<file path="src/rtl/cache_mem_pkg.sv">
// Shared types and constants for the cache <-> embedded memory path.
// Used by the burst controller and the memory test harness.
package cache_mem_pkg;

  localparam int MEM_BW_ADDR = 16;

  localparam logic REQ_READ  = 1'b0;
  localparam logic REQ_WRITE = 1'b1;

  typedef enum logic [1:0] {
    ST_IDLE,
    ST_READ,
    ST_READ_LAST,
    ST_WRITE
  } state_e;

endpackage

</file>
<file path="src/rtl/memory_embedded_burst_ctrl.sv">
// Block read/write burst controller for the single-port embedded memory.
// Reads stream out two cycles after issue; writes use valid/ready.
module memory_embedded_burst_ctrl
  import cache_mem_pkg::*;
#(
  parameter int BW_DATA = 32,
  parameter int BW_ADDR = MEM_BW_ADDR,
  parameter int N_BURST = 4
) (
  input  logic               clock_i,
  input  logic               reset_i,
  input  logic               req_i,
  input  logic               req_rw_i,
  input  logic [BW_ADDR-1:0] req_addr_i,
  output logic               ready_o,
  input  logic [BW_DATA-1:0] wdata_i,
  input  logic               wdata_valid_i,
  output logic               wdata_ready_o,
  output logic [BW_DATA-1:0] rdata_o,
  output logic               rdata_valid_o,
  output logic               done_o,
  output logic               mem_wren_o,
  output logic [BW_ADDR-1:0] mem_addr_o,
  output logic [BW_DATA-1:0] mem_data_o,
  input  logic [BW_DATA-1:0] mem_data_i
);

  localparam int BW_BURST =
    (N_BURST > 1) ? $clog2(N_BURST) : 1;
  localparam logic [BW_BURST-1:0] LAST_BEAT =
    BW_BURST'(N_BURST - 1);

  state_e               state_q, state_d;
  logic [BW_BURST-1:0]  beat_q, beat_d;
  logic [BW_ADDR-1:0]   base_q, base_d;
  logic                 rd_pipe_q, rd_pipe_d;
  logic [BW_DATA-1:0]   rdata_q, rdata_d;
  logic                 rdata_valid_q, rdata_valid_d;
  logic                 done_q, done_d;
  logic                 wr_hs;

  assign wr_hs = (state_q == ST_WRITE) && wdata_valid_i;

  // Next-state: sequencing of beats; the beat counter stops on the
  // last beat so the address output holds the last issued address.
  always_comb begin
    state_d       = state_q;
    beat_d        = beat_q;
    base_d        = base_q;
    rd_pipe_d     = (state_q == ST_READ);
    rdata_valid_d = rd_pipe_q;
    rdata_d       = rd_pipe_q ? mem_data_i : rdata_q;
    done_d        = 1'b0;
    unique case (state_q)
      ST_IDLE: begin
        if (req_i) begin
          base_d = req_addr_i;
          beat_d = '0;
          unique case (req_rw_i)
            REQ_READ:  state_d = ST_READ;
            REQ_WRITE: state_d = ST_WRITE;
            default:   state_d = ST_IDLE;
          endcase
        end
      end
      ST_READ: begin
        if (beat_q == LAST_BEAT) begin
          state_d = ST_READ_LAST;
        end else begin
          beat_d = beat_q + BW_BURST'(1);
        end
      end
      ST_READ_LAST: begin
        state_d = ST_IDLE;
        done_d  = 1'b1;
      end
      ST_WRITE: begin
        if (wdata_valid_i) begin
          if (beat_q == LAST_BEAT) begin
            state_d = ST_IDLE;
            done_d  = 1'b1;
          end else begin
            beat_d = beat_q + BW_BURST'(1);
          end
        end
      end
      default: state_d = ST_IDLE;
    endcase
  end

  // State and registered outputs; reset abandons any burst.
  always_ff @(posedge clock_i or posedge reset_i) begin
    if (reset_i) begin
      state_q       <= ST_IDLE;
      beat_q        <= '0;
      base_q        <= '0;
      rd_pipe_q     <= 1'b0;
      rdata_q       <= '0;
      rdata_valid_q <= 1'b0;
      done_q        <= 1'b0;
    end else begin
      state_q       <= state_d;
      beat_q        <= beat_d;
      base_q        <= base_d;
      rd_pipe_q     <= rd_pipe_d;
      rdata_q       <= rdata_d;
      rdata_valid_q <= rdata_valid_d;
      done_q        <= done_d;
    end
  end

  assign ready_o       = (state_q == ST_IDLE);
  assign wdata_ready_o = (state_q == ST_WRITE);
  assign rdata_o       = rdata_q;
  assign rdata_valid_o = rdata_valid_q;
  assign done_o        = done_q;
  assign mem_wren_o    = wr_hs;
  assign mem_data_o    = wr_hs ? wdata_i : '0;
  assign mem_addr_o    = base_q + BW_ADDR'(beat_q);

endmodule

</file>
<file path="config.mk">
export PLATFORM = ihp-sg13g2
export DESIGN_NAME = memory_embedded_burst_ctrl
export DESIGN_NICKNAME = d
export VERILOG_FILES = /design/src/rtl/cache_mem_pkg.sv /design/src/rtl/memory_embedded_burst_ctrl.sv
export SDC_FILE = /design/constraint.sdc
export NUM_CORES = 1
export LEC_CHECK = 0
export BUFFER_PORTS_ARGS = -buffer_cell sg13g2_buf_2
export CAP_MARGIN = 20
export CORE_UTILIZATION = 30
export DETAILED_ROUTE_END_ITERATION = 12
export HOLD_SLACK_MARGIN = 0.1
export PLACE_DENSITY = 0.65
export SLEW_MARGIN = 10
export SYNTH_ARGS = -nofsm -noshare
export SYNTH_HDL_FRONTEND = slang
export SYNTH_SLANG_ARGS = --single-unit
</file>
<file path="constraint.sdc">
create_clock -name clock_i -period 2.27 [get_ports clock_i]
set_input_delay 0.454 -clock clock_i [delete_from_list [all_inputs] [get_ports clock_i]]
set_output_delay 0.454 -clock clock_i [all_outputs]
set_load 0.05 [all_outputs]
</file>
==> results.py <==
metrics = {
    "outcome": {
        "status": "finished clean",
    },
    "clock_tree": {
        "postCtsSetupBuffers": 0,
        "ctsHoldBuffers": 0,
        "clk_pin_slew_ns": 0.05,
        "insertion_delay_ns": 0.23,
        "htree_levels": 3,
        "clock-root-buffer": "buf_4",
        "cts_tree": "done",
        "cts_num_sinks": 55,
        "clock_path_buffers": 2,
        "numCtsBuffers": 9,
        "cts_resized": 0,
    },
    "synthesis": {
        "synth-simple-area-share": 0.140,
        "synth_top_cell_area_share": 0.574,
        "synth_area_leaders": "dfrbpq_1 (57%), mux2_1 (18%), and2_1 (6.8%)",
        "yosysWarnings": 1,
        "synth-xor-area-share": 0.0495,
        "synth.cell_area_um2": 4690,
        "synth.yosys.seq_area_share": 0.574,
        "ys.flop_type": "dfrbpq_1",
        "synth.largest_area_cell": "dfrbpq_1",
        "synth_compound_area_frac": 0.0197,
        "synth_comb_area_leader": "multiplexers",
        "synth_mux_area_frac": 0.182,
        "synthTopCellsByCount": "dfrbpq_1 (55), mux2_1 (46), and2_1 (35)",
        "ys_seq_elements": 55,
        "synthCells": 213,
        "postSynthAreaPerCell_um2": 22.0,
        "syn-num-nets": 298,
        "yosysMostFrequentCell": "dfrbpq_1",
        "post_synth_num_cell_types": 27,
    },
    "routing": {
        "antenna_left": 0,
        "initialDrtViolationCount": 62,
        "num_vias": 2065,
        "firstDrtPassIters": 4,
        "wl_um": 11000,
        "vias_per_cell": 5.16,
        "drc": 0,
        "wire_per_inst_um": 27.6,
    },
    "sta": {
        "hold_viol_final": 0,
        "fin_crit_sh": 0.838,
        "grt_setup_unrepaired": "no",
        "fin_ws_ns": 0.369,
        "fmax_mhz": 526,
        "slew_violations": 0,
        "fin_skew_ns": 0.00271,
        "min_period_ns": 1.90,
        "maxSlewHeadroom": 0.863,
        "setup_violations": 0,
        "tns_ns": 0,
        "hold-worst-slack_ns": 0.321,
        "drv_fanout": 0,
        "worst_pin_slew_ns": 0.343,
    },
    "finish": {
        "diodes": 0,
        "nNetsFinal": 486,
        "multi_input_area_um2": 1840,
        "drive_above_1_share": 0.458,
        "ff_latch_area_um2": 2690,
        "area_growth_pct": 35.8,
        "stdcell_count": 400,
        "fin_util": 0.422,
        "fillerInstances": 921,
        "final_area_um2": 6370,
    },
    "grt": {
        "antenna_found_initial": 0,
        "gr-usage-metal3": 0.0987,
        "grt_pass1_wl_um": 16300,
        "gr-usage-metal2": 0.135,
        "gr-max-usage-layer": "Metal2",
        "grt_pass1_vias": 2282,
        "overflow": 0,
        "metal4_usage": 0,
        "grt_max_degree": 9,
        "grt_use_total": 0.0574,
    },
    "floorplan": {
        "row_count": 32,
        "die_h_um": 160,
        "taps": 0,
        "ioPinCount": 170,
        "coreArea_um2": 15100,
        "initial_utilization": 0.311,
        "die_w_um": 160,
        "dieArea_um2": 25600,
    },
    "power": {
        "leakage_nw": 587,
        "power.density_nw_per_um2": 748,
        "power_mw": 4.76,
        "vdd_ir_drop_max_uv": 6160,
    },
    "placement": {
        "dpl_cell_area_um2": 6240,
        "dpl_worst_slack_ns": 0.561,
        "gp_congestion": 0.621,
        "port_buffers": 169,
        "dp.cells": 390,
        "place_hpwl_um": 9250,
    },
    "setup_path": {
        "crit_required_ns": 1.82,
        "rr_startpoint": "state_q[1]",
        "crit_arrival_ns": 1.45,
        "crit_path_start": "beat_q[0]",
        "critical_path_class": "reg2out",
        "cp-end-kind": "primary output",
        "critPathMaxFanout": 8,
        "start_kind": "flop",
    },
    "min_path": {
        "worstHoldStart": "rdata_o[24]",
        "hp-class": "reg2reg",
    },
    "job": {
        "maxCapViolCount": 0,
    },
}
==> cells in the final DEF (no fill, tap or decap), types with 2 or more instances in the layout <==
cell type / count
o21ai_1: 2
and2_1: 35
mux2_1: 46
xor2_1: 3
nand4_1: 3
and3_1: 2
buf_1: 19
xnor2_1: 13
and4_1: 3
nor2_1: 4
nand2b_1: 3
buf_4: 9
buf_2: 171
a21oi_1: 4
inv_1: 4
nand3_1: 6
dfrbpq_1: 55
nand2_1: 6
nor2b_1: 5
==> state kept, by name, summed over array words and instances, names as in the netlist <==
register       count
base_q            16
beat_q             2
done_o             1
rd_pipe_q          1
rdata_o           32
rdata_valid_o      1
state_q            2
==> logic make-up (layout without fill, tap and decap cells) <==
logic type	after synthesis	after routing
simple gates	70	70
flops	55	55
mux	47	47
xor+xnor	16	16
buf+inv	16	203
compound gates	9	9
==> final cells by class <==
type                       instances  share of cell area
clock buffer                       9              0.0205
inverter                           3             0.00256
multi-input combinational        142               0.288
clock inverter                     1            0.000854
sequential                        55               0.423
timing repair buffer             190               0.265
==> per-layer routing <==
layer | up-vias | part of all wire | wire length [µm]
Metal1 | 1141 | - | -
Metal2 | 918 | 0.51 | 5670
Metal3 | 6 | 0.48 | 5300
Metal4 | 0 | 0.0044 | 49
Metal5 | - | 0 | 0
==> worst paths after layout <==
kind	end	slack, ns	cells past startpoint
max	mem_addr_o[11]	0.37	6
min reg2reg	rdata_o[24]	0.32	1
max in group asynchronous	base_q[0]	1.23	4
min	rdata_o[24]	0.32	1
min in group asynchronous	rdata_o[3]	0.57	2
max reg2reg	base_q[3]	0.99	4
==> critical path: stages, from the launching register on <==
cell and delay, ns:
dfrbpq_1 0.26, a22oi_1 0.14, nor3_2 0.24, buf_2 0.18, nand4_1 0.13, xnor2_1 0.12, buf_2 0.14
==> where the power goes <==
group          internal, mW  total, mW  switching, mW
clock                 0.148      0.351          0.203
combinational         0.818       2.22           1.40
sequential             1.97       2.19          0.221
total                  2.94       4.76           1.83
No activity file was read; power rests on OpenSTA's default activity.
